`src/rtl/alu_pkg.sv`:
```
// Shared definitions for the ALU sharing controller and the shared ALU:
// opcode encodings, controller FSM states and default widths.
package alu_pkg;

    localparam int ALU_WIDTH  = 32;
    localparam int ALU_CTRL_W = 3;

    localparam logic [2:0] OP_AND  = 3'd0;
    localparam logic [2:0] OP_XOR  = 3'd1;
    localparam logic [2:0] OP_SLL  = 3'd2;
    localparam logic [2:0] OP_ADD  = 3'd3;
    localparam logic [2:0] OP_SUB  = 3'd4;
    localparam logic [2:0] OP_MUL  = 3'd5;
    localparam logic [2:0] OP_ADDI = 3'd6;
    localparam logic [2:0] OP_SRAI = 3'd7;

    typedef enum logic [1:0] {
        IDLE  = 2'd0,
        ISSUE = 2'd1,
        RESP  = 2'd2
    } state_t;

endpackage

```
`src/rtl/rr_arb2.sv`:
```
// Two-way round-robin arbiter: one-hot grant from two requests, pointer
// register moves to the non-granted requester on each advance strobe.
module rr_arb2 (
    input  logic       clk,
    input  logic       rst_n,
    input  logic       req0,
    input  logic       req1,
    input  logic       advance,
    output logic [1:0] grant,
    output logic       rr_ptr
);

    always_comb begin
        grant = 2'b00;
        case ({req1, req0})
            2'b01:   grant = 2'b01;
            2'b10:   grant = 2'b10;
            2'b11:   grant = rr_ptr ? 2'b10 : 2'b01;
            default: grant = 2'b00;
        endcase
    end

    // Granting requester 0 hands priority to 1, and vice versa.
    always_ff @(posedge clk or negedge rst_n) begin
        if (!rst_n) begin
            rr_ptr <= 1'b0;
        end else if (advance && (grant != 2'b00)) begin
            rr_ptr <= grant[0];
        end
    end

endmodule

```
`src/rtl/alu_share_ctrl.sv`:
```
// Time-shares one combinational ALU between two valid/ready requesters.
// Optional multi-cycle MUL issue is enabled by ALU_SHARE_MUL_STALL_EN.
module alu_share_ctrl
    import alu_pkg::*;
#(
    parameter int WIDTH   = ALU_WIDTH,
    parameter int CTRL_W  = ALU_CTRL_W,
    parameter int MUL_LAT = 2
) (
    input  logic              clk_i,
    input  logic              rst_n_i,
    input  logic              req0_valid_i,
    output logic              req0_ready_o,
    input  logic [WIDTH-1:0]  req0_data1_i,
    input  logic [WIDTH-1:0]  req0_data2_i,
    input  logic [CTRL_W-1:0] req0_ctrl_i,
    input  logic              req1_valid_i,
    output logic              req1_ready_o,
    input  logic [WIDTH-1:0]  req1_data1_i,
    input  logic [WIDTH-1:0]  req1_data2_i,
    input  logic [CTRL_W-1:0] req1_ctrl_i,
    output logic              rsp0_valid_o,
    input  logic              rsp0_ready_i,
    output logic [WIDTH-1:0]  rsp0_data_o,
    output logic              rsp1_valid_o,
    input  logic              rsp1_ready_i,
    output logic [WIDTH-1:0]  rsp1_data_o,
    output logic [WIDTH-1:0]  alu_data1_o,
    output logic [WIDTH-1:0]  alu_data2_o,
    output logic [CTRL_W-1:0] alu_ctrl_o,
    input  logic [WIDTH-1:0]  alu_data_i,
    output logic              busy_o
);

    if (MUL_LAT < 1 || MUL_LAT > 15) begin : g_bad_mul_lat
        $error("alu_share_ctrl: MUL_LAT must be in 1..15");
    end

    state_t            state_q, state_d;
    logic [1:0]        grant;
    logic              rr_ptr;
    logic              take;
    logic              issue_done;
    logic              gnt_q;
    logic [WIDTH-1:0]  op1_q, op2_q, result_q;
    logic [CTRL_W-1:0] ctrl_q;
    logic [WIDTH-1:0]  sel_d1, sel_d2;
    logic [CTRL_W-1:0] sel_ctrl;

    // Readies follow the grant combinationally, so any valid in IDLE is taken.
    assign take     = (state_q == IDLE) && (req0_valid_i || req1_valid_i);
    assign sel_d1   = grant[1] ? req1_data1_i : req0_data1_i;
    assign sel_d2   = grant[1] ? req1_data2_i : req0_data2_i;
    assign sel_ctrl = grant[1] ? req1_ctrl_i  : req0_ctrl_i;

    rr_arb2 u_arb (
        .clk     (clk_i),
        .rst_n   (rst_n_i),
        .req0    (req0_valid_i),
        .req1    (req1_valid_i),
        .advance (take),
        .grant   (grant),
        .rr_ptr  (rr_ptr)
    );

`ifdef ALU_SHARE_MUL_STALL_EN
    localparam logic [3:0] MUL_CNT_INIT = 4'(MUL_LAT);
    logic [3:0] mul_cnt_q;

    always_ff @(posedge clk_i or negedge rst_n_i) begin
        if (!rst_n_i) begin
            mul_cnt_q <= '0;
        end else if (take) begin
            mul_cnt_q <= (sel_ctrl == CTRL_W'(OP_MUL)) ? MUL_CNT_INIT : '0;
        end else if ((state_q == ISSUE) && (mul_cnt_q != '0)) begin
            mul_cnt_q <= mul_cnt_q - 4'd1;
        end
    end

    assign issue_done = (mul_cnt_q == '0);
`else
    assign issue_done = 1'b1;
`endif

    always_comb begin
        state_d      = state_q;
        req0_ready_o = 1'b0;
        req1_ready_o = 1'b0;
        rsp0_valid_o = 1'b0;
        rsp1_valid_o = 1'b0;
        alu_data1_o  = '0;
        alu_data2_o  = '0;
        alu_ctrl_o   = '0;
        case (state_q)
            IDLE: begin
                req0_ready_o = grant[0];
                req1_ready_o = grant[1];
                if (take) state_d = ISSUE;
            end
            ISSUE: begin
                alu_data1_o = op1_q;
                alu_data2_o = op2_q;
                alu_ctrl_o  = ctrl_q;
                if (issue_done) state_d = RESP;
            end
            RESP: begin
                rsp0_valid_o = !gnt_q;
                rsp1_valid_o = gnt_q;
                if (gnt_q ? rsp1_ready_i : rsp0_ready_i) state_d = IDLE;
            end
            default: state_d = IDLE;
        endcase
    end

    assign rsp0_data_o = rsp0_valid_o ? result_q : '0;
    assign rsp1_data_o = rsp1_valid_o ? result_q : '0;
    assign busy_o      = (state_q != IDLE);

    always_ff @(posedge clk_i or negedge rst_n_i) begin
        if (!rst_n_i) begin
            state_q  <= IDLE;
            gnt_q    <= 1'b0;
            op1_q    <= '0;
            op2_q    <= '0;
            ctrl_q   <= '0;
            result_q <= '0;
        end else begin
            state_q <= state_d;
            if (take) begin
                gnt_q  <= grant[1];
                op1_q  <= sel_d1;
                op2_q  <= sel_d2;
                ctrl_q <= sel_ctrl;
            end
            if ((state_q == ISSUE) && issue_done) begin
                result_q <= alu_data_i;
            end
        end
    end

    a_grant_follows_ptr : assert property (@(posedge clk_i) disable iff (!rst_n_i)
        (take && req0_valid_i && req1_valid_i) |-> grant[rr_ptr]);

endmodule
```
`config.mk`:
```
export PLATFORM = asap7
export DESIGN_NAME = alu_share_ctrl
export DESIGN_NICKNAME = d
export VERILOG_FILES = /design/src/rtl/alu_pkg.sv /design/src/rtl/rr_arb2.sv /design/src/rtl/alu_share_ctrl.sv
export SDC_FILE = /design/constraint.sdc
export NUM_CORES = 1
export LEC_CHECK = 0
export BUFFER_PORTS_ARGS = -buffer_cell BUFx2_ASAP7_75t_R
export CAP_MARGIN = 25
export CELL_PAD_IN_SITES_DETAIL_PLACEMENT = 1
export CELL_PAD_IN_SITES_GLOBAL_PLACEMENT = 1
export CORE_UTILIZATION = 37
export CORNER = BC
export DETAILED_ROUTE_END_ITERATION = 6
export GPL_TIMING_DRIVEN = 1
export HOLD_SLACK_MARGIN = 8.0
export PLACE_DENSITY_LB_ADDON = 0.1
export SLEW_MARGIN = 20
export SYNTH_ARGS = -nofsm -noshare
export SYNTH_HDL_FRONTEND = slang
export SYNTH_HIERARCHICAL = 1
export SYNTH_MINIMUM_KEEP_SIZE = 0
export SYNTH_SLANG_ARGS = --single-unit
```
`constraint.sdc`:
```
# times in ps, capacitances in fF
create_clock -name clk_i -period 190 [get_ports clk_i]
set_input_delay 0 -clock clk_i [delete_from_list [all_inputs] [get_ports clk_i]]
set_output_delay 0 -clock clk_i [all_outputs]
set_load 3 [all_outputs]
```
==> out/summary.txt, run 1 <==
==================================================================================
Chip height                                                               17.46 um
Initial core utilization                                                    37.99%
Pin category terminating the worst setup path after the last repair    output port
Last stage reached                                                         5_1_grt
Outcome                                                               aborted with a tool error
Boundary Pins                                                                  308
Post-synthesis cell count                                                      683
Maximum buffer depth of the clock tree                                           2
Total CTS buffers                                                                9
Netlist cell types                                                              21
Port Buffer Count                                                              307
Detailed placer's ending HPWL                                              1931 um
Number of placement rows                                                        56
Number of H-tree levels                                                          3
Worst-path endpoint after global-route repair_timing                  rsp0_data_o[24]
Fraction of the yosys area taken by sequential cells                        44.16%
Pin count of the biggest net entering global routing                            70
Average cell area after synthesis                                      0.1294 um^2
Final RePlAce weighted congestion                                           0.5524
Clock Sink Count                                                               103
CTS Root Buffer Type                                                         BUFx4
Yosys Warn Count                                                                33
Worst slack after detailed placement                                      9.181 ps
Total standard cell area after synthesis                                88.41 um^2
DIE WIDTH                                                                 17.46 um
Log Error                                                             [ERROR DPL-0033] detailed placement checks failed during check placement.
Total of flip-flops plus latches after synthesis                               103
==================================================================================
kinds of logic after synthesis:
kind of cell | after synthesis | share of synthesized area (%)
flip-flops | 103 | 44.16
AO/OA/AOI/OAI | 173 | 21.64
other | 2 | 0.09894
AND/OR/NAND/NOR | 241 | 23.91
buffers and inverters | 164 | 10.19
per-stage QoR:
step,instances,cell area (um^2)
2_1_floorplan,784,92.83
3_3_place_gp,1182,119.4
3_5_place_dp,1182,119.4
4_1_cts,1465,148.4
repair_timing:
item,4_1_cts
gates resized for setup,212
setup buffers,11
pin swaps,3
hold endpoints to repair,204
endpoints found under the setup margin,134
hold buffers,246
cloned,10
cell usage after synthesis (all sizes together):
master,number,area [um^2]
OA21,1,0.1021
OA211,67,7.815
OR2,1,0.08748
AOI21,68,7.932
DFFASRHQN,103,39.05
TIEHI,2,0.08748
NOR2,131,11.46
BUF,55,4.199
NAND2,70,6.182
INV,109,4.811
OR3,2,0.1750
OAI21,1,0.1166
AND2,2,0.1750
AO21,36,3.164
AND3,35,3.062
==> inputs of run 2 (changes only) <==
Settings changed: CELL_PAD_IN_SITES_DETAIL_PLACEMENT 1 to default, CELL_PAD_IN_SITES_GLOBAL_PLACEMENT 1 to default, CORE_UTILIZATION 37 to 30, HOLD_SLACK_MARGIN 8.0 to default, PLACE_DENSITY_LB_ADDON 0.1 to 0.15.
==> run 2 against run 1 <==
  * The flow now finishes, with violations (negative setup slack)
  * Synthesized area unchanged
  * Synthesized cell count stayed put
==> out/summary.txt, run 2 <==
=================================================================================
Outcome                                                              complete, but fails checks
Violations in the final reports                                      negative setup slack
Post-route fraction of the period consumed by the critical path            111.9%
Most frequently used flop master after synthesis                      DFFASRHQNx1
Power share of the combinational group                                      62.1%
Critical Path Max Stage Delay                                               49 ps
Total internal power                                                      3795 uW
Total standard cell area after synthesis                               88.41 um^2
Fill cell count                                                             1,453
Netlist cell types                                                             21
Leakage power                                                           0.1049 uW
Post-Route WL                                                             3246 um
DIE WIDTH                                                                19.17 um
Most frequent cells in the layout                                    BUFx2 (709), BUFx6f (107), INVx1 (104)
Routed Antenna Nets                                                             0
Worst hold margin                                                       0.9163 ps
Most common cell after layout, fill and taps aside                          BUFx2
Total of flip-flops plus latches after synthesis                              103
DRC violation count after routing                                               0
Switching power total                                                     2759 uW
Combined flip-flop and latch cell area                                 39.05 um^2
Area taken by multi-input logic gates                                  44.80 um^2
Total CTS buffers                                                               9
Maximum buffer depth of the clock tree                                          2
Initial core utilization                                                   30.36%
Area leader, netlist                                                  DFFASRHQNx1
Worst-path clk slew                                                         24 ps
Total gr overflow                                                               0
Asr flop ratio synth                                                       100.0%
Switching Fraction                                                         42.09%
Final RePlAce weighted congestion                                          0.5632
# Max-Cap Violations                                                            0
1st-iter DRT viols                                                            150
Average detailed-routed wire length per instance                         1.833 um
Cell Chain, Critical Path                                            BUFx10, OR3x2, BUFx6f, NOR2x1, BUFx3
Setup Viol. Count Final                                                       133
Startpoint Class                                                        flip-flop
GRT M3 Usage                                                               16.75%
Port Buffer Count                                                             307
Synth top area share                                                       44.16%
Total routing usage reported by global routing                             8.823%
Area added between synthesis and finish                                    99.62%
Setup WS post-layout                                                    -22.62 ps
Busiest layer in global routing                                                M2
Count of endpoints failing hold in the final timing report                      0
Reg-to-reg startpoint                                                  state_q[1]
Share of cells above drive strength 1                                      65.29%
Yosys Warn Count                                                               33
Fin crit period                                                          212.6 ps
Maximum clock frequency                                                  4703 MHz
M2 usage                                                                   19.36%
GR Layer Usage M4                                                          4.296%
Clock Sink Count                                                              103
Share of power burned in the clock network                                   7.3%
Detailed-route vias per instance                                            5.811
Area enclosed by the die boundary                                      367.4 um^2
Origin of the worst setup path                                         state_q[1]
First-pass GRT wire length                                                4158 um
Vias                                                                       10,290
Slowest cell on the critical path                                     DFFASRHQNx1
Number of global-route vias before repair                                   8,446
Number of H-tree levels                                                         3
Cell with the most instances after synthesis                               NOR2x1
Router iterations before antenna repair                                         4
Worst slew pin tran                                                      63.74 ps
Final max-slew violation count                                                  0
Average cell area after synthesis                                     0.1294 um^2
Top flop regs                                                        op1_q (32), op2_q (32), result_q (32)
TritonCTS clock tree                                                        built
Antenna diode count                                                             0
Nets@finish                                                                 1,813
Pin count of the biggest net entering global routing                           70
Synth area leaders                                                   DFFASRHQNx1 (44%), NOR2x1 (13%), AOI21x1 (9.0%)
Boundary Pins                                                                 308
Crit path arrival time                                                     213 ps
Worst Clk Skew                                                           4.445 ps
Fraction of the yosys area taken by sequential cells                       44.16%
Crit Path Max Fanout                                                            7
Detailed placer's ending HPWL                                             1912 um
Worst slack after detailed placement                                     13.00 ps
CTS Root Buffer Type                                                        BUFx4
Post-synthesis cell count                                                     683
List of most frequent post-synthesis cells                           NOR2x1 (131), INVx1 (107), DFFASRHQNx1 (103), NAND2x1 (69), AOI21x1 (68)
Path type of the worst setup path                                      reg -> out
Worst-case vdd ir drop                                                  10,430 uV
Sequential group share of total power                                       30.6%
Type of the most critical hold path                                   in -> async
Number of placement rows                                                       63
Unrepaired setup endpoints after global routing                              true
Type of destination of the critical path                               output pin
Headroom to the max-slew limit                                             80.08%
Floorplan Core Area                                                    291.2 um^2
Pwr per Cell Area                                                    37,140 mW/mm^2
Source-to-sink clock delay at the later pin of the worst-skew pair          51 ps
Data required time at the worst endpoint                                   190 ps
Chip height                                                              19.17 um
=================================================================================
## run 2: what timing repair did
action                                  in CTS  in global routing
endpoints found under the setup margin     134                201
pin swaps                                    4                  9
endpoints found under the hold margin      204                 69
cloned                                       3                  8
hold buffers                               248                266
resized for setup                          126                206
setup buffers                               10                 23
## run 2: cell type report
class,count,area share (%)
Clock buffer,11,0.7518
Tap cell,126,2.082
Multi-Input combinational cell,414,25.39
Clock inverter,4,0.1983
Inverter,109,2.776
Tie cell,103,2.553
Timing Repair Buffer,901,44.13
Sequential cell,103,22.12
## run 2: path summary, 6_finish.rpt
path / cells after the start / end / slack, ps
worst min register to register: 1 / ctrl_q[0] / 41
worst min-delay path: 5 / op1_q[8] / 0.9
max in group asynchronous: 6 / result_q[8] / 151
worst max-delay path: 5 / rsp1_data_o[28] / -23
worst max register to register: 7 / op1_q[6] / 3
min in group clk_i: 6 / result_q[18] / 3
## run 2: worst max-delay path, delay by kind of cell, from the launching register on
| kind | cells | cell delay (ps) |
|---|---|---|
| buf+inv | 3 | 60 |
| flops | 1 | 49 |
| simple gates | 2 | 46 |
## run 2: cells by family (layout without fill, tap and decap cells)
| logic type | count (synthesis) | in the layout | share of synthesized area (%) |
|---|---|---|---|
| simple gates | 241 | 241 | 23.91 |
| other cells | 2 | 103 | 0.09894 |
| compound gates | 173 | 173 | 21.64 |
| buf+inv | 164 | 1025 | 10.19 |
| flops | 103 | 103 | 44.16 |
## run 2: layer usage
layer	part of all wire, %	routed length [um]	up-vias
M1	-	-	3975
M2	35	1138	5464
M3	49	1586	690
M4	11	367	163
M5	4.7	153	0
M6	0	0	0
M7	0	0	-
## run 2: power by group through the flow
stage	registers (uW)	logic [uW]	clock network, uW
4_1_cts	1900	3200	489
2_1_floorplan	1870	2010	0
3_5_place_dp	1920	2750	0
5_1_grt	2030	4220	508
6_report	2010	4070	482
3_3_place_gp	1920	2740	0
## run 2: stage by stage
step | TNS (ps) | utilization [%] | power (uW) | std cells | instance area [um^2]
floorplan | 0 | - | 3884 | 784 | 92.83
global placement | 0 | 41.00 | 4664 | 1199 | 119.4
detailed placement | 0 | 41.00 | 4672 | 1199 | 119.4
CTS | -1860 | 49.31 | 5588 | 1475 | 143.6
global route | -3111 | 60.61 | 6763 | 1771 | 176.5
finish | -2069 | 60.61 | 6554 | 1771 | 176.5
No activity file was read; power rests on OpenSTA's default activity.
==> inputs of run 3 (changes only) <==
Settings changed: CTS_BUF_LIST from default to BUFx8_ASAP7_75t_R.
==> run 3 against run 2 <==
  * The flow still finishes with violations (negative setup slack)
  * Sequential share of layout area grew 1.8 points
  * Fmax up 4.8%
  * Count of clock-buffer cells in the layout is 1 lower
  * Clock skew shrank 1.8 ps
  * Core utilization fell by 4.6 points
  * Critical path type unchanged
==> out/summary.txt, run 3 (same netlist as run 2, synthesis figures left out) <==
=================================================================================
Detailed placer's ending HPWL                                             1912 um
Total power after layout                                                  6384 uW
Final max-slew violation count                                                  0
Top flop regs                                                        op1_q (32), op2_q (32), result_q (32)
Router iterations before antenna repair                                         4
Port Buffer Count                                                             307
Switching power total                                                     2682 uW
Violations in the final reports                                      negative setup slack
Post-Route WL                                                             2952 um
Total internal power                                                      3702 uW
Boundary Pins                                                                 308
Total routing usage reported by global routing                             8.819%
Data required time at the worst endpoint                                   190 ps
Total placed instance area                                             119.4 um^2
Maximum clock frequency                                                  4931 MHz
Chip height                                                              19.17 um
Vias                                                                        9,244
Setup Viol. Count Final                                                       133
Fin crit period                                                          202.8 ps
1st-iter DRT viols                                                            124
Type of destination of the critical path                               output pin
Pwr per Cell Area                                                    39,120 mW/mm^2
Most frequent cells in the layout                                    BUFx2 (544), INVx1 (104), DFFASRHQNx1 (103), TIEHIx1 (103), BUFx6f (92)
Most common cell after layout, fill and taps aside                          BUFx2
Share of power burned in the clock network                                   8.7%
Pin count of the biggest net entering global routing                           70
Startpoint Class                                                        flip-flop
Post-route standard cell area excluding fillers                        163.2 um^2
Unrepaired setup endpoints after global routing                              true
DIE WIDTH                                                                19.17 um
Headroom to the max-slew limit                                             77.52%
Worst-path clk slew                                                         17 ps
Nets@finish                                                                 1,643
Worst-case vdd ir drop                                                  10,170 uV
# Max-Cap Violations                                                            0
Worst slew pin tran                                                      71.94 ps
Maximum buffer depth of the clock tree                                          2
Routed Antenna Nets                                                             0
Average detailed-routed wire length per instance                         1.844 um
Sequential group share of total power                                       31.3%
Type of the most critical hold path                                     in -> reg
Crit path arrival time                                                     203 ps
Number of H-tree levels                                                         3
DRC violation count after routing                                               0
Count of endpoints failing hold in the final timing report                      0
Crit Path Max Fanout                                                            7
Total CTS buffers                                                               9
Number of global-route vias before repair                                   8,456
Switching Fraction                                                         42.01%
First-pass GRT wire length                                                4170 um
Share of the core filled with cells in the final layout                    56.05%
Final RePlAce weighted congestion                                          0.5632
Clock Sink Count                                                              103
Area added between synthesis and finish                                    84.58%
CTS Root Buffer Type                                                        BUFx8
Total gr overflow                                                               0
Worst Clk Skew                                                           2.689 ps
Outcome                                                              complete, but fails checks
Leakage power                                                          0.09537 uW
Antenna diode count                                                             0
Initial core utilization                                                   30.36%
Area enclosed by the die boundary                                      367.4 um^2
Detailed-route vias per instance                                            5.774
Path type of the worst setup path                                      reg -> out
Number of placement rows                                                       63
Source-to-sink clock delay at the later pin of the worst-skew pair          43 ps
Post-route fraction of the period consumed by the critical path            106.7%
Share of cells above drive strength 1                                      60.95%
Setup WS post-layout                                                    -12.81 ps
Floorplan Core Area                                                    291.2 um^2
TritonCTS clock tree                                                        built
Power share of the combinational group                                      60.0%
=================================================================================
==> run 3: power by group through the flow <==
| stage | clock, uW | combinational [uW] | sequential [uW] |
|---|---|---|---|
| finish | 554 | 3830 | 2000 |
| CTS | 564 | 3150 | 1910 |
| global placement | 0 | 2740 | 1920 |
| global route | 587 | 3990 | 2030 |
| detailed placement | 0 | 2750 | 1920 |
| floorplan | 0 | 2010 | 1870 |
==> run 3: final cells by class <==
cell class | count | area [um^2]
Clock inverter | 5 | 0.4082
Clock buffer | 10 | 1.750
Timing Repair Buffer | 731 | 64.40
Tap cell | 126 | 3.674
Tie cell | 103 | 4.505
Inverter | 109 | 4.899
Sequential cell | 103 | 39.05
Multi-Input combinational cell | 414 | 44.51
Fill cell | 1548 | 128.0
==> run 3: routing by layer <==
metal / part of all wire [%] / wire [um] / up-vias / track usage (%)
M1: - / - / 3635 / -
M2: 37 / 1095 / 4896 / 19.34
M3: 48 / 1408 / 559 / 17.05
M4: 11 / 311 / 154 / 4.285
M5: 4.6 / 137 / 0 / 2.633
M6: 0 / 0 / 0 / 0
M7: 0 / 0 / - / 0
==> run 3: worst paths after layout <==
check	from	endpoint	slack, ps	cells after the start
setup / recovery	state_q[1]	rsp1_data_o[28]	-13	5
hold / removal	alu_data_i[29]	result_q[29]	1	5
setup reg to reg	state_q[1]	op1_q[31]	3	8
hold reg to reg	op2_q[12]	op2_q[12]	40	1
max in group asynchronous	rst_n_i	op2_q[18]	154	5
min in group asynchronous	rst_n_i	result_q[25]	9	5
==> run 3: through the flow <==
step / hold slack, ps / setup WS (ps) / setup TNS (ps) / std cells
2_1_floorplan: -16.90 / 6.108 / 0 / 784
3_3_place_gp: 10.23 / 13.94 / 0 / 1199
3_5_place_dp: 9.998 / 13.00 / 0 / 1199
4_1_cts: -19.42 / -5.923 / -466.9 / 1470
5_1_grt: 0.01045 / -17.86 / -1645 / 1601
6_report: 1.142 / -12.81 / -826.9 / 1601
==> run 3: worst max-delay path, stage by stage, from the launching register on <==
cell and delay (ps):
DFFASRHQNx1 47, BUFx10 22, OR3x2 36, BUFx6f 22
NOR2x1 10, BUFx3 16
==> run 3: what timing repair did <==
item / 4_1_cts / 5_1_grt
gates resized for setup: 125 / 185
setup buffers: 7 / 24
endpoints found under the hold margin: 117 / 52
gates cloned: 3 / 8
endpoints found under the setup margin: 134 / 195
hold buffers: 246 / 100
pin swaps: 4 / 13
==> inputs of run 4 (changes only) <==
Settings changed: CELL_PAD_IN_SITES_DETAIL_PLACEMENT from default to 0, CELL_PAD_IN_SITES_GLOBAL_PLACEMENT from default to 1, HOLD_SLACK_MARGIN from default to 8.0.
==> run 4 against run 3 <==
  * Combinational power up 1%
  * Sequential cell count unchanged
  * Clock power is essentially flat
  * Fmax grew 3.8%
  * The flow still finishes with violations (negative setup slack)
  * Sequential share of layout area is 1.2 points lower
  * Critical path depth stayed put
  * Clock skew shrank 0.65 ps
  * Worst setup slack improved by 7.4 ps
  * First-iteration DRC count decreased by 7.3%
  * Largest cell class unchanged
==> out/summary.txt, run 4 (same netlist as run 2, synthesis figures left out) <==
=================================================================================
Share of power burned in the clock network                                   8.7%
Total power after layout                                                  6399 uW
Number of global-route vias before repair                                   8,544
Detailed placer's ending HPWL                                             1942 um
Unrepaired setup endpoints after global routing                              true
Post-Route WL                                                             3088 um
M3 WL                                                                     1470 um
Area enclosed by the die boundary                                      367.4 um^2
Worst-case vdd ir drop                                                  10,660 uV
Final RePlAce weighted congestion                                          0.5638
Worst-path clk slew                                                         16 ps
Outcome                                                              complete, but fails checks
Worst slew pin tran                                                      68.81 ps
Path type of the worst setup path                                      reg -> out
Area added between synthesis and finish                                    94.34%
Total internal power                                                      3752 uW
DRC violation count after routing                                               0
Antenna diode count                                                             0
Reg2reg setup slack                                                          1 ps
Routed length on M2                                                       1136 um
Number of placement rows                                                       63
Vias                                                                        9,948
First-pass GRT wire length                                                4228 um
Total routing usage reported by global routing                             8.934%
Most common cell after layout, fill and taps aside                          BUFx2
1st-iter DRT viols                                                            115
Violations in the final reports                                      negative setup slack
Leakage power                                                           0.1005 uW
Type of the most critical hold path                                     in -> reg
Sequential group share of total power                                       30.7%
Final max-slew violation count                                                  0
Worst Clk Skew                                                           2.043 ps
Data required time at the worst endpoint                                   190 ps
Reg-to-reg startpoint                                                u_arb/rr_ptr
Crit Path Max Fanout                                                            6
Switching power total                                                     2647 uW
Switching Fraction                                                         41.36%
Total gr overflow                                                               0
TritonCTS clock tree                                                        built
Most frequent cells in the layout                                    BUFx2 (679), BUFx3 (111), INVx1 (107)
Floorplan Core Area                                                    291.2 um^2
CTS Root Buffer Type                                                        BUFx8
Number of H-tree levels                                                         3
Port Buffer Count                                                             307
Clock Sink Count                                                              103
Headroom to the max-slew limit                                             78.50%
Share of cells above drive strength 1                                      62.66%
M4 wirelength from detailed routing                                        331 um
Hold wc startpoint                                                   req0_data1_i[11]
Total CTS buffers                                                               9
Crit path arrival time                                                     195 ps
Count of endpoints failing hold in the final timing report                      0
Router iterations before antenna repair                                         4
Maximum buffer depth of the clock tree                                          2
Type of destination of the critical path                               output pin
Post-route fraction of the period consumed by the critical path            102.8%
Pwr per Cell Area                                                    37,240 mW/mm^2
Detailed-route vias per instance                                            5.688
Power share of the combinational group                                      60.7%
Setup WS post-layout                                                    -5.382 ps
Setup Viol. Count Final                                                       102
Initial core utilization                                                   30.36%
Nets@finish                                                                 1,790
Source-to-sink clock delay at the later pin of the worst-skew pair          42 ps
Fin crit period                                                          195.4 ps
DIE WIDTH                                                                19.17 um
Maximum clock frequency                                                  5118 MHz
Top flop regs                                                        op1_q (32), op2_q (32), result_q (32)
Boundary Pins                                                                 308
Post-route insts no fill                                                    1,749
Routed Antenna Nets                                                             0
Average detailed-routed wire length per instance                         1.766 um
Count of placed standard cells including taps                               1,199
# Max-Cap Violations                                                            0
Origin of the worst setup path                                         state_q[1]
Startpoint Class                                                        flip-flop
Chip height                                                              19.17 um
Pin count of the biggest net entering global routing                           70
=================================================================================
[run 4: changes by cell type in the layout (fill, tap and decap cells not counted), sizes merged]
cell     previous run  this run
BUF               741       887
CKINVDC             0         1
INV               114       115
[run 4: final cells by class]
cell class | instances | area, um^2
sequential | 103 | 39.05
clock buffer | 9 | 1.575
tap | 126 | 3.674
inverter | 109 | 4.855
fill | 1569 | 119.4
timing repair buffer | 878 | 74.45
tie | 103 | 4.505
clock inverter | 7 | 0.7873
multi-input combinational | 414 | 42.94
[run 4: repair_timing]
item,CTS,global route
hold buffers,248,255
endpoints found under the setup margin,133,200
pin swaps,3,10
setup buffers,8,11
endpoints found under the hold margin,138,68
gates resized for setup,154,114
cloned,5,8
[run 4: routing by layer]
| layer | global-route usage, % | part of all wire, % |
|---|---|---|
| M4 | 4.221 | 11 |
| M5 | 3.910 | 4.9 |
| M3 | 16.56 | 48 |
| M7 | 0 | 0 |
| M6 | 0 | 0 |
| M2 | 19.46 | 37 |
[run 4: final timing paths]
check,cells after the start,endpoint
worst max-delay path,5,rsp0_data_o[26]
worst min-delay path,6,op1_q[11]
worst max register to register,6,ctrl_q[1]
worst min register to register,1,op1_q[14]
max in group asynchronous,5,op2_q[10]
min in group asynchronous,5,op1_q[9]
[run 4: critical path, cell delays in order, from the launching register on]
cell and delay, ps:
DFFASRHQNx1 46, BUFx10 22, OR3x2 35, BUFx6f 23
NOR2x1 9, BUFx3 15
[run 4: power groups by stage]
| stage | clock, uW | combinational (uW) | sequential [uW] |
|---|---|---|---|
| 6_report | 555 | 3880 | 1960 |
| 5_1_grt | 584 | 4040 | 1990 |
| 4_1_cts | 565 | 3320 | 1910 |
| 3_5_place_dp | 0 | 2770 | 1930 |
| 3_3_place_gp | 0 | 2770 | 1930 |
| 2_1_floorplan | 0 | 2010 | 1870 |
[run 4: stage by stage]
stage          setup WS [ps]  util (%)  area (um^2)  hold WS, ps  TNS [ps]
2_1_floorplan          6.108         -        92.83       -16.90         0
3_3_place_gp           11.99     41.24        120.1        15.53         0
3_5_place_dp           10.70     41.24        120.1        15.43         0
4_1_cts               -5.089     50.03        145.7       -20.70    -227.3
5_1_grt               -10.89     59.01        171.8        8.394     -1105
6_report              -5.382     59.01        171.8        8.283    -248.5
